Note: the PDK is modified. The flow below ran on ASAP7 with modified .lib files, in which the cells' delays, pin capacitances and power were randomly rescaled. The results are therefore not those of the original ASAP7. The other PDK files (.lef, .gds, wire RC) are unchanged.

File: config.mk
export PLATFORM = asap7
export DESIGN_NAME = uart_tx_scheduler
export DESIGN_NICKNAME = d
export VERILOG_FILES = /design/src/rtl/uart_tx_scheduler.sv
export SDC_FILE = /design/constraint.sdc
export NUM_CORES = 1
export LEC_CHECK = 0
export ABC_CLOCK_PERIOD_IN_PS = 1150
export BUFFER_PORTS_ARGS = -buffer_cell BUFx4_ASAP7_75t_R
export CORE_MARGIN = 1
export CORE_UTILIZATION = 57
export CORNER = WC
export CTS_CLUSTER_DIAMETER = 30
export DETAILED_ROUTE_END_ITERATION = 6
export HOLD_SLACK_MARGIN = 2.0
export PLACE_DENSITY = 0.83
export SYNTH_ARGS = -nofsm -noshare
export SYNTH_HDL_FRONTEND = slang
export SYNTH_SLANG_ARGS = --single-unit
export WC_NLDM_LIB_FILES = /design/modified/asap7sc7p5t_AO_RVT_SS_nldm_211120.lib /design/modified/asap7sc7p5t_INVBUF_RVT_SS_nldm_220122.lib /design/modified/asap7sc7p5t_OA_RVT_SS_nldm_211120.lib /design/modified/asap7sc7p5t_SIMPLE_RVT_SS_nldm_211120.lib /design/modified/asap7sc7p5t_SEQ_RVT_SS_nldm_220123.lib
File: constraint.sdc
# times in ps, capacitances in fF
create_clock -name clk -period 1150 [get_ports clk]
set_input_delay 115 -clock clk [delete_from_list [all_inputs] [get_ports clk]]
set_output_delay 115 -clock clk [all_outputs]
set_load 5 [all_outputs]
File: src/rtl/uart_tx_scheduler.sv
// Round-robin scheduler sharing one UART transmitter among NUM_REQ byte producers.
// Writes the UART control register after reset and on request, and recovers from a stalled TX by timeout.
module uart_tx_scheduler #(
  parameter int         NUM_REQ   = 4,
  parameter logic [7:0] CTRL_INIT = 8'b00000011,
  parameter int         TIMEOUT   = 64
) (
  input  logic                 clk,
  input  logic                 rst,
  input  logic [NUM_REQ-1:0]   req,
  input  logic [8*NUM_REQ-1:0] req_data,
  output logic [NUM_REQ-1:0]   ack,
  output logic [NUM_REQ-1:0]   grant,
  input  logic                 cfg_req,
  input  logic [7:0]           cfg_data,
  output logic                 wr_en,
  output logic [7:0]           control_data,
  output logic                 tx_start,
  output logic [7:0]           tx_data,
  input  logic                 tx_done,
  output logic                 busy,
  output logic                 timeout_err
);

  localparam int IW = (NUM_REQ > 1) ? $clog2(NUM_REQ) : 1;
  localparam int TW = (TIMEOUT > 2) ? $clog2(TIMEOUT) : 1;
  localparam logic [TW-1:0] TMAX = TW'(TIMEOUT - 1);

  typedef enum logic [2:0] {
    S_CFG,
    S_IDLE,
    S_START,
    S_WAIT,
    S_DONE
  } state_t;

  state_t            state_q, state_d;
  logic [IW-1:0]     last_q, last_d;
  logic [IW-1:0]     cur_q, cur_d;
  logic [TW-1:0]     timer_q, timer_d;
  logic [NUM_REQ-1:0] grant_d, ack_d;
  logic              tx_start_d, wr_en_d, terr_d;
  logic [7:0]        ctrl_d, tx_data_d;

  logic [7:0]        byte_arr [NUM_REQ];
  logic [IW-1:0]     win_idx;
  logic              win_found;

  function automatic logic [NUM_REQ-1:0] onehot(input logic [IW-1:0] idx);
    logic [NUM_REQ-1:0] v;
    v      = '0;
    v[idx] = 1'b1;
    return v;
  endfunction

  for (genvar g = 0; g < NUM_REQ; g++) begin : g_bytes
    assign byte_arr[g] = req_data[8*g +: 8];
  end

  // Rotating priority: scan from the requester after the last owner.
  always_comb begin
    int            s;
    logic [IW-1:0] c;
    win_idx   = '0;
    win_found = 1'b0;
    for (int k = 1; k <= NUM_REQ; k++) begin
      s = int'(last_q) + k;
      if (s >= NUM_REQ) s = s - NUM_REQ;
      c = IW'(s);
      if (!win_found && req[c]) begin
        win_found = 1'b1;
        win_idx   = c;
      end
    end
  end

  assign busy = (state_q == S_START) || (state_q == S_WAIT) || (state_q == S_DONE);

  always_comb begin
    state_d    = state_q;
    last_d     = last_q;
    cur_d      = cur_q;
    timer_d    = timer_q;
    grant_d    = grant;
    ack_d      = '0;
    tx_start_d = 1'b0;
    wr_en_d    = 1'b0;
    terr_d     = 1'b0;
    ctrl_d     = control_data;
    tx_data_d  = tx_data;
    case (state_q)
      S_CFG: begin
        wr_en_d = 1'b1;
        ctrl_d  = CTRL_INIT;
        state_d = S_IDLE;
      end
      S_IDLE: begin
        // The cycle carrying a control write does not arbitrate.
        if (!wr_en) begin
          if (cfg_req) begin
            wr_en_d = 1'b1;
            ctrl_d  = cfg_data;
          end else if (win_found) begin
            cur_d      = win_idx;
            grant_d    = onehot(win_idx);
            tx_data_d  = byte_arr[win_idx];
            tx_start_d = 1'b1;
            state_d    = S_START;
          end
        end
      end
      S_START: begin
        timer_d = '0;
        state_d = S_WAIT;
      end
      S_WAIT: begin
        timer_d = timer_q + 1'b1;
        if (tx_done) begin
          ack_d   = onehot(cur_q);
          state_d = S_DONE;
        end else if (timer_q == TMAX) begin
          terr_d  = 1'b1;
          grant_d = '0;
          last_d  = cur_q;
          state_d = S_IDLE;
        end
      end
      S_DONE: begin
        grant_d = '0;
        last_d  = cur_q;
        state_d = S_IDLE;
      end
      default: state_d = S_CFG;
    endcase
  end

  always_ff @(posedge clk) begin
    if (rst) begin
      state_q      <= S_CFG;
      last_q       <= IW'(NUM_REQ - 1);
      cur_q        <= '0;
      timer_q      <= '0;
      grant        <= '0;
      ack          <= '0;
      tx_start     <= 1'b0;
      wr_en        <= 1'b0;
      timeout_err  <= 1'b0;
      control_data <= '0;
      tx_data      <= '0;
    end else begin
      state_q      <= state_d;
      last_q       <= last_d;
      cur_q        <= cur_d;
      timer_q      <= timer_d;
      grant        <= grant_d;
      ack          <= ack_d;
      tx_start     <= tx_start_d;
      wr_en        <= wr_en_d;
      timeout_err  <= terr_d;
      control_data <= ctrl_d;
      tx_data      <= tx_data_d;
    end
  end

endmodule

File: asap7_excerpts/config.mk
# From asap7/config.mk (excerpt)
# The design's config.mk overrides what is set with ?=.
export DONT_USE_CELLS          = *x1p*_ASAP7* *xp*_ASAP7*
export DONT_USE_CELLS          += SDF* ICG*
export IO_PLACER_H             ?= M4
export IO_PLACER_V             ?= M5
export MIN_ROUTING_LAYER       ?= M2
export MIN_CLK_ROUTING_LAYER   ?= M4
export MAX_ROUTING_LAYER       ?= M7
File: asap7_excerpts/tech.lef
# From asap7/lef/asap7_tech_1x_201209.lef (excerpt)
LAYER M1
  TYPE ROUTING ;
  DIRECTION VERTICAL ;
  PITCH 0.036 ;
  WIDTH 0.018 ;
END M1
LAYER M2
  TYPE ROUTING ;
  DIRECTION HORIZONTAL ;
  WIDTH 0.018 ;
  PITCH 0.045 0.036 ;
END M2
LAYER M3
  TYPE ROUTING ;
  DIRECTION VERTICAL ;
  PITCH 0.036 ;
  WIDTH 0.018 ;
END M3
LAYER M4
  TYPE ROUTING ;
  DIRECTION HORIZONTAL ;
  PITCH 0.048 ;
  WIDTH 0.024 ;
END M4
LAYER M5
  TYPE ROUTING ;
  DIRECTION VERTICAL ;
  PITCH 0.048 ;
  WIDTH 0.024 ;
END M5
LAYER M6
  TYPE ROUTING ;
  DIRECTION HORIZONTAL ;
  PITCH 0.064 ;
  WIDTH 0.032 ;
END M6
LAYER M7
  TYPE ROUTING ;
  DIRECTION VERTICAL ;
  PITCH 0.064 ;
  WIDTH 0.032 ;
  TYPE ROUTING ;
  DIRECTION VERTICAL ;
END M7
# From asap7/lef/asap7sc7p5t_28_R_1x_220121a.lef (excerpt)
SITE asap7sc7p5t
  CLASS CORE ;
  SIZE 0.054 BY 0.270 ;
END asap7sc7p5t
File: asap7_excerpts/setRC.tcl
# From asap7/setRC.tcl (excerpt)
# Resistance in kohm and capacitance in fF, per um of wire. Final timing uses extracted values instead.
set_layer_rc -layer M2 -resistance 4.62311E-02 -capacitance 1.84542E-01
set_layer_rc -layer M3 -resistance 3.63251E-02 -capacitance 1.53955E-01
set_layer_rc -layer M4 -resistance 2.03083E-02 -capacitance 1.89434E-01
set_layer_rc -layer M5 -resistance 1.93005E-02 -capacitance 1.71593E-01
set_layer_rc -layer M6 -resistance 1.18619E-02 -capacitance 1.76146E-01
set_layer_rc -layer M7 -resistance 1.25311E-02 -capacitance 1.47030E-01
set_wire_rc -signal -resistance 3.23151E-02 -capacitance 1.73323E-01
set_wire_rc -clock -resistance 5.13971E-02 -capacitance 1.44549E-01
File: asap7_excerpts/modified/cells.lib
/* modified .lib: these are not the original PDK's values */
/* Excerpt of the modified library that the flow read. It holds, for a selection of cell families,
   the type with the most instances after synthesis. Some cells of the worst setup path after
   synthesis are included. Delay tables are given for some arcs of that path, cut to the rows and
   columns near its slews and loads. Of an arc's conditions, only those that set its delay on the
   path are kept. Further tables are examples, with their first few index points only. All files
   have the units and conditions of the first. Everything else is left out. */
/* /design/modified/asap7sc7p5t_AO_RVT_SS_nldm_211120.lib (modified) */
library (asap7sc7p5t_AO_RVT_SS_nldm_211120) {
  delay_model : table_lookup;
  capacitive_load_unit (1,ff);
  leakage_power_unit : "1pW";
  time_unit : "1ps";
  voltage_unit : "1V";
  nom_voltage : 0.63;
  lu_table_template (delay_template_7x7_x1) {
    variable_1 : input_net_transition;
    variable_2 : total_output_net_capacitance;
  }
  cell (AO222x2_ASAP7_75t_R) {
    area : 0.17496;
    pin (Y) {
      direction : output;
      function : "(A1 * A2) + (B1 * B2) + (C1 * C2)";
      timing () {
        related_pin : "B2";
        timing_sense : positive_unate;
        timing_type : combinational;
        when : "(A1 * !A2 * B1 * C1 * !C2)";
        cell_fall (delay_template_7x7_x1) {
          index_1 ("5, 10, 20");
          index_2 ("1.44, 2.88");
          values ( \
            "59.6462, 66.1064", \
            "60.9035, 67.3579", \
            "63.085, 69.5151" \
          );
        }
      }
    }
    pin (A1) {
      direction : input;
      capacitance : 0.39964;
    }
    pin (A2) {
      direction : input;
      capacitance : 0.376073;
    }
    pin (B1) {
      direction : input;
      capacitance : 0.397213;
    }
    pin (B2) {
      direction : input;
      capacitance : 0.363591;
    }
    pin (C1) {
      direction : input;
      capacitance : 0.432483;
    }
    pin (C2) {
      direction : input;
      capacitance : 0.398222;
    }
  }
  cell (AO32x1_ASAP7_75t_R) {
    area : 0.11664;
    leakage_power () {
      value : 1009.68;
    }
    pin (Y) {
      direction : output;
      function : "(A1 * A2 * A3) + (B1 * B2)";
    }
    pin (A1) {
      direction : input;
      capacitance : 0.368913;
    }
    pin (A2) {
      direction : input;
      capacitance : 0.302455;
    }
    pin (A3) {
      direction : input;
      capacitance : 0.340612;
    }
    pin (B1) {
      direction : input;
      capacitance : 0.32816;
    }
    pin (B2) {
      direction : input;
      capacitance : 0.294744;
    }
  }
}
/* /design/modified/asap7sc7p5t_INVBUF_RVT_SS_nldm_220122.lib (modified) */
library (asap7sc7p5t_INVBUF_RVT_SS_nldm_211120) {
  lu_table_template (delay_template_7x7_x1) {
    variable_1 : input_net_transition;
    variable_2 : total_output_net_capacitance;
  }
  power_lut_template (power_template_7x7_x1) {
    variable_1 : input_transition_time;
    variable_2 : total_output_net_capacitance;
  }
  cell (BUFx12f_ASAP7_75t_R) {
    area : 0.26244;
    pin (Y) {
      direction : output;
      function : "A";
      timing () {
        related_pin : "A";
        timing_sense : positive_unate;
        timing_type : combinational;
        cell_fall (delay_template_7x7_x1) {
          index_1 ("10, 20");
          index_2 ("5.76, 11.52");
          values ( \
            "27.2835, 30.9968", \
            "31.0935, 34.8179" \
          );
        }
      }
    }
    pin (A) {
      direction : input;
      capacitance : 2.3281;
    }
  }
  cell (BUFx2_ASAP7_75t_R) {
    area : 0.0729;
    leakage_power () {
      value : 1678.45;
    }
    pin (Y) {
      direction : output;
      function : "A";
    }
    pin (A) {
      direction : input;
      capacitance : 0.541955;
    }
  }
  cell (BUFx6f_ASAP7_75t_R) {
    area : 0.1458;
    pin (Y) {
      direction : output;
      function : "A";
      timing () {
        related_pin : "A";
        timing_sense : positive_unate;
        timing_type : combinational;
        cell_fall (delay_template_7x7_x1) {
          index_1 ("20, 40, 80");
          index_2 ("2.88, 5.76");
          values ( \
            "30.8248, 34.446", \
            "38.187, 41.8329", \
            "49.0281, 52.9482" \
          );
        }
      }
    }
    pin (A) {
      direction : input;
      capacitance : 1.19759;
    }
  }
  cell (INVx1_ASAP7_75t_R) {
    area : 0.04374;
    leakage_power () {
      value : 777.874;
    }
    pin (Y) {
      direction : output;
      function : "!A";
      timing () {
        related_pin : "A";
        timing_sense : negative_unate;
        timing_type : combinational;
        cell_rise (delay_template_7x7_x1) {
          index_1 ("5, 10, 20");
          index_2 ("0.72, 1.44, 2.88");
          values ( \
            "12.3207, 18.1329, 29.6096", \
            "14.5148, 20.3671, 31.857", \
            "18.8604, 24.8357, 36.3513" \
          );
        }
      }
      internal_power () {
        related_pin : "A";
        rise_power (power_template_7x7_x1) {
          index_1 ("5, 10");
          index_2 ("0.72, 1.44");
          values ( \
            "0.0747852, 0.0759396", \
            "0.0726473, 0.0742929" \
          );
        }
      }
    }
    pin (A) {
      direction : input;
      capacitance : 0.474588;
    }
  }
}
/* /design/modified/asap7sc7p5t_OA_RVT_SS_nldm_211120.lib (modified) */
library (asap7sc7p5t_OA_RVT_SS_nldm_211120) {
  lu_table_template (delay_template_7x7_x1) {
    variable_1 : input_net_transition;
    variable_2 : total_output_net_capacitance;
  }
  cell (OA21x2_ASAP7_75t_R) {
    area : 0.10206;
    leakage_power () {
      value : 1996.54;
    }
    pin (Y) {
      direction : output;
      function : "(A1 * B) + (A2 * B)";
      timing () {
        related_pin : "A1";
        timing_sense : positive_unate;
        timing_type : combinational;
        cell_rise (delay_template_7x7_x1) {
          index_1 ("5, 10");
          index_2 ("1.44, 2.88");
          values ( \
            "26.5736, 31.6796", \
            "27.921, 33.034" \
          );
        }
      }
    }
    pin (A1) {
      direction : input;
      capacitance : 0.389884;
    }
    pin (A2) {
      direction : input;
      capacitance : 0.412622;
    }
    pin (B) {
      direction : input;
      capacitance : 0.404022;
    }
  }
}
/* /design/modified/asap7sc7p5t_SIMPLE_RVT_SS_nldm_211120.lib (modified) */
library (asap7sc7p5t_SIMPLE_RVT_SS_nldm_211120) {
  lu_table_template (delay_template_7x7_x1) {
    variable_1 : input_net_transition;
    variable_2 : total_output_net_capacitance;
  }
  power_lut_template (power_template_7x7_x1) {
    variable_1 : input_transition_time;
    variable_2 : total_output_net_capacitance;
  }
  cell (AND2x2_ASAP7_75t_R) {
    area : 0.08748;
    leakage_power () {
      value : 2145.54;
    }
    pin (Y) {
      direction : output;
      function : "(A * B)";
      timing () {
        related_pin : "A";
        timing_sense : positive_unate;
        timing_type : combinational;
        cell_rise (delay_template_7x7_x1) {
          index_1 ("5, 10, 20");
          index_2 ("1.44, 2.88");
          values ( \
            "32.8647, 39.4544", \
            "34.5208, 41.1073", \
            "37.5632, 44.1292" \
          );
        }
      }
      internal_power () {
        related_pin : "B";
        rise_power (power_template_7x7_x1) {
          index_1 ("5, 10, 20");
          index_2 ("1.44, 2.88, 5.76");
          values ( \
            "0.0833088, 0.0869388, 0.0901626", \
            "0.08229, 0.0856794, 0.0889914", \
            "0.0801594, 0.0832986, 0.0864258" \
          );
        }
      }
    }
    pin (A) {
      direction : input;
      capacitance : 0.429596;
    }
    pin (B) {
      direction : input;
      capacitance : 0.470772;
    }
  }
  cell (NAND2x1_ASAP7_75t_R) {
    area : 0.08748;
    leakage_power () {
      value : 1285.07;
    }
    pin (Y) {
      direction : output;
      function : "(!A) + (!B)";
      timing () {
        related_pin : "A";
        timing_sense : negative_unate;
        timing_type : combinational;
        cell_rise (delay_template_7x7_x1) {
          index_1 ("5, 10, 20");
          index_2 ("0.72, 1.44, 2.88");
          values ( \
            "10.1145, 13.3216, 19.6008", \
            "11.2254, 14.4601, 20.7654", \
            "13.6159, 16.8309, 23.1364" \
          );
        }
      }
    }
    pin (A) {
      direction : input;
      capacitance : 0.989642;
    }
    pin (B) {
      direction : input;
      capacitance : 0.989155;
    }
  }
  cell (NOR2x1_ASAP7_75t_R) {
    area : 0.08748;
    leakage_power () {
      value : 1027.92;
    }
    pin (Y) {
      direction : output;
      function : "(!A * !B)";
      timing () {
        related_pin : "A";
        timing_sense : negative_unate;
        timing_type : combinational;
        cell_rise (delay_template_7x7_x1) {
          index_1 ("5, 10, 20");
          index_2 ("0.72, 1.44");
          values ( \
            "9.06405, 12.0866", \
            "10.1249, 13.1699", \
            "11.9614, 15.0292" \
          );
        }
      }
    }
    pin (A) {
      direction : input;
      capacitance : 1.06243;
    }
    pin (B) {
      direction : input;
      capacitance : 1.07989;
    }
  }
  cell (OR2x2_ASAP7_75t_R) {
    area : 0.08748;
    pin (Y) {
      direction : output;
      function : "(A) + (B)";
      timing () {
        related_pin : "A";
        timing_sense : positive_unate;
        timing_type : combinational;
        cell_fall (delay_template_7x7_x1) {
          index_1 ("5, 10");
          index_2 ("1.44, 2.88, 5.76");
          values ( \
            "26.2567, 30.1133, 36.4963", \
            "27.2777, 31.1547, 37.5343" \
          );
        }
      }
    }
    pin (A) {
      direction : input;
      capacitance : 0.359506;
    }
    pin (B) {
      direction : input;
      capacitance : 0.369984;
    }
  }
  cell (OR3x1_ASAP7_75t_R) {
    area : 0.08748;
    leakage_power () {
      value : 1081.57;
    }
    pin (Y) {
      direction : output;
      function : "(A) + (B) + (C)";
    }
    pin (A) {
      direction : input;
      capacitance : 0.417376;
    }
    pin (B) {
      direction : input;
      capacitance : 0.388286;
    }
    pin (C) {
      direction : input;
      capacitance : 0.388682;
    }
  }
}
/* /design/modified/asap7sc7p5t_SEQ_RVT_SS_nldm_220123.lib (modified) */
library (asap7sc7p5t_SEQ_RVT_SS_nldm_220123) {
  lu_table_template (delay_template_7x7) {
    variable_1 : input_net_transition;
    variable_2 : total_output_net_capacitance;
  }
  power_lut_template (passive_power_template_7x1) {
    variable_1 : input_transition_time;
  }
  cell (DFFHQNx1_ASAP7_75t_R) {
    area : 0.2916;
    leakage_power () {
      value : 2014.87;
    }
    pin (QN) {
      direction : output;
      function : "IQN";
      timing () {
        related_pin : "CLK";
        timing_sense : non_unate;
        timing_type : rising_edge;
        cell_rise (delay_template_7x7) {
          index_1 ("5, 10, 20");
          index_2 ("0.72, 1.44");
          values ( \
            "46.1586, 51.2782", \
            "47.3693, 52.4855", \
            "49.8351, 54.9479" \
          );
        }
      }
    }
    pin (CLK) {
      direction : input;
      capacitance : 0.491302;
      internal_power () {
        when : "(!D * !QN)";
        fall_power (passive_power_template_7x1) {
          index_1 ("5, 10");
          values ( \
            "0.248216, 0.247059" \
          );
        }
      }
    }
    pin (D) {
      direction : input;
      capacitance : 0.577199;
    }
    ff (IQN,IQNN) {
      clocked_on : "CLK";
      next_state : "!D";
    }
  }
}
The following results are with the modified .lib, not the original.
Cells and area after synthesis, for the excerpt's cell types:

Cells by type
* INVx1: count 51, area 2.231 um2
* DFFHQNx1: count 40, area 11.664 um2
* AND2x2: count 25, area 2.187 um2
* BUFx2: count 21, area 1.531 um2
* NOR2x1: count 19, area 1.662 um2
* AO32x1: count 16, area 1.866 um2
* OA21x2: count 13, area 1.327 um2
* OR3x1: count 11, area 0.962 um2
* AO222x2: count 8, area 1.400 um2
* BUFx6f: count 8, area 1.166 um2
* NAND2x1: count 7, area 0.612 um2
* OR2x2: count 2, area 0.175 um2
* BUFx12f: count 1, area 0.262 um2
* types not in the excerpt (20): count 62, area 7.203 um2
* total: count 284, area 34.248 um2

Cell delays on the worst setup path before layout:

Ideal clock, no wire load.

* path kind: input -> register
* arrival at the input port: 115.0 ps

Arcs
* OR2x2: pins A -> Y, edge in and out fall -> fall, input slew 0.0 ps, load capacitance 0.31 fF, cell delay 22.2 ps
* AO22x1: pins B2 -> Y, edge in and out fall -> fall, input slew 8.8 ps, load capacitance 1.92 fF, cell delay 42.1 ps
* AO221x1: pins A2 -> Y, edge in and out fall -> fall, input slew 27.2 ps, load capacitance 1.20 fF, cell delay 49.5 ps
* BUFx6f: pins A -> Y, edge in and out fall -> fall, input slew 22.5 ps, load capacitance 4.95 fF, cell delay 34.3 ps
* BUFx12f: pins A -> Y, edge in and out fall -> fall, input slew 16.9 ps, load capacitance 4.22 fF, cell delay 28.9 ps
* AO32x1: pins B1 -> Y, edge in and out fall -> fall, input slew 12.2 ps, load capacitance 0.36 fF, cell delay 38.7 ps
* AO222x2: pins B2 -> Y, edge in and out fall -> fall, input slew 14.1 ps, load capacitance 1.20 fF, cell delay 60.7 ps
* BUFx6f: pins A -> Y, edge in and out fall -> fall, input slew 22.4 ps, load capacitance 0.57 fF, cell delay 28.8 ps

* arrival: 420.2 ps
* data required time: 1144.6 ps
* slack: 724.4 ps

The following results are with the modified .lib, not the original.
==> impl_results.md <==
* Commonest cells post-synth: INVx1, DFFHQNx1, AND2x2, BUFx2, NOR2x1
* Max cap viols at 0
* Unrepaired setup endpoints after global routing: false
* Post-synthesis cell type count at 33
* Initial DRC count at 65
* Area of the multi-input gates at 17.2 sq um
* Die H at 9.75 um
* Worst Setup End Kind: output port
* Post-synth top area share at 34.1%
* Critical path type: reg2out
* Crit share post-route at 42.6%
* Final instance area at 41.5 sq um
* Final Hold Viols at 0
* DR pass1 iterations at 4
* CTS Hold Bufs at 0
* Fmax achieved at 2040 MHz
* Root buffer cell: BUFx2
* Initial Util at 58.7%
* Worst-Skew Late Latency at 92 ps
* Max Root-Sink Buffers at 2
* Slew of the pin with the lowest slew margin at 146 ps
* #FFs+latches synth at 40
* I/O pin count at 76
* Final Max Tran Viols at 0
* Antenna-violating nets left at 0
* Critical Path Source Type: flop
* Main flop type after synthesis: DFFHQNx1
* Static Leak at 459 nW
* Row cnt at 28
* Placed cell area at 40.5 sq um
* TNS Setup at 0 ps
* Clock slew at reported path FFs at 68 ps
* Fillers at 334
* Yosys top cell by area: DFFHQNx1
* Die area at 95.1 sq um
* Syn avg cell area at 0.121 sq um
* Post-DR vias/cell at 6.83
* CTS tree: done
* Vias post-DR at 2678
* Num CTS Buffers at 5
* Worst hold path type: in2reg
* DP HPWL at 517 um
* Min Tclk post-route at 490 ps
* Nets@finish at 383
* Number of global-route vias before repair at 2453
* Total GRT Usage at 8.89%
* Inserted Diodes at 0
* IO buf count at 75
* Register area at 11.7 sq um
* Most instantiated library cell after synthesis: INVx1
* Pin count of the biggest net entering global routing at 29
* DIE WIDTH at 9.75 um
* Worst Path Arrival at 375 ps
* Post-synth ARST share at 0%
* Worst Clk Skew at 12.3 ps
* First-pass GRT wire length at 1110 um
* CTS sink cnt at 40
* Post-CTS setup buffer count at 0
* Tot Pwr at 55.7 uW
* Non-Filler Instances at 392
* Cts repair resizes at 0
* Maximum VDD drop at 0.000667 V
* CP Max Fanout at 10
* PD cells at 1340 nW/um^2
* Cell Area, Synth at 34.2 sq um
* DRC viols at 0
* Register area share after synthesis at 34.1%
* H-tree depth at 2
* Status: finished, final reports clean
* Max_slew headroom at 54.5%
* RD Place Congestion at 0.562
* Fraction of layout cells with a size suffix above 1 at 40.8%
* Synth warnings at 1
* Top post-synthesis cells by area: DFFHQNx1, INVx1, AND2x2
* Worst endpoint required time at 1035 ps
* Post-Synthesis Cells at 284
* Drt wl/cell at 1.74 um
* Post-Place Cells at 384
* Detailed Route WL at 682 um
* Setup-failing EPs final at 0
* Syn Nets at 332
* Placeable Area at 58.4 sq um
* Overflow after GRT at 0
* Synthesis-to-finish area growth at 21.0%
* Final core utilization at 71.0%
[per-stage QoR]
stage | worst slack [ps] | hold WS [ps]
finish | 660 | 63.6
global route | 638 | 53.9
CTS | 656 | 59.2
global placement | 673 | 64.4
floorplan | 724 | 62.2
detailed placement | 669 | 65.4
[flip-flops by register name, indices dropped and copies added (netlist names)]
signal / count
wr_en: 1
control_data: 8
state_q: 3
last_q: 2
timer_q: 6
tx_start: 1
grant: 4
ack: 4
tx_data: 8
cur_q: 2
timeout_err: 1
[kinds of logic after synthesis]
group | share of synthesized area, %
buffers and inverters | 15.6
AND/OR/NAND/NOR | 24.8
AO/OA/AOI/OAI | 25.6
flip-flops | 34.1
[path summary, 6_finish.rpt]
path,startpoint,to,slack (ps),cells after the start
max,state_q[1],busy,660,4
max reg2reg,state_q[0],tx_data[6],727,5
min reg2reg,grant[0],grant[0],64,2
min,cfg_data[6],control_data[6],64,3
[report_power, final]
part / switching (mW) / internal (mW)
Sequential: 0.00104 / 0.0187
Clock: 0.0118 / 0.00953
Combinational: 0.00765 / 0.00657
Total: 0.0205 / 0.0348
[layout by cell type, fill, tap and decap left out, types with 4 or more instances in the layout]
master / Yosys / final
OR4x1: 4 / 4
AND2x2: 25 / 25
BUFx4: 0 / 75
OA21x2: 13 / 13
AOI21x1: 5 / 5
NOR2x1: 19 / 19
AO32x1: 16 / 16
AND3x1: 13 / 13
DFFHQNx1: 40 / 40
AO222x2: 8 / 8
AOI22x1: 6 / 6
INVx1: 51 / 51
BUFx2: 21 / 5
NAND2x1: 7 / 7
AO21x1: 7 / 7
OR3x1: 11 / 11
[layout make-up]
class,instances,area share [%]
Multi-Input combinational cell,161,41.6
Sequential cell,40,28.1
Timing Repair Buffer,75,18.5
Inverter,52,5.52
Tap cell,56,3.94
Clock buffer,6,1.93
Clock inverter,2,0.387
[per-layer routing]
| layer | part of all wire, % | wire length (um) | global-route usage (%) |
|---|---|---|---|
| M7 | 0 | 0 | 0 |
| M6 | 0 | 0 | 0 |
| M5 | 4.8 | 33 | 3.65 |
| M4 | 10 | 71 | 3.54 |
| M3 | 44 | 299 | 15.6 |
| M2 | 41 | 278 | 20.8 |
[critical path, stage by stage, from the launching register on]
cell and delay, ps:
DFFHQNx1 90, INVx1 51, AND2x2 63, OR2x2 29
BUFx4 49
Power figures use the tool's default switching activity.
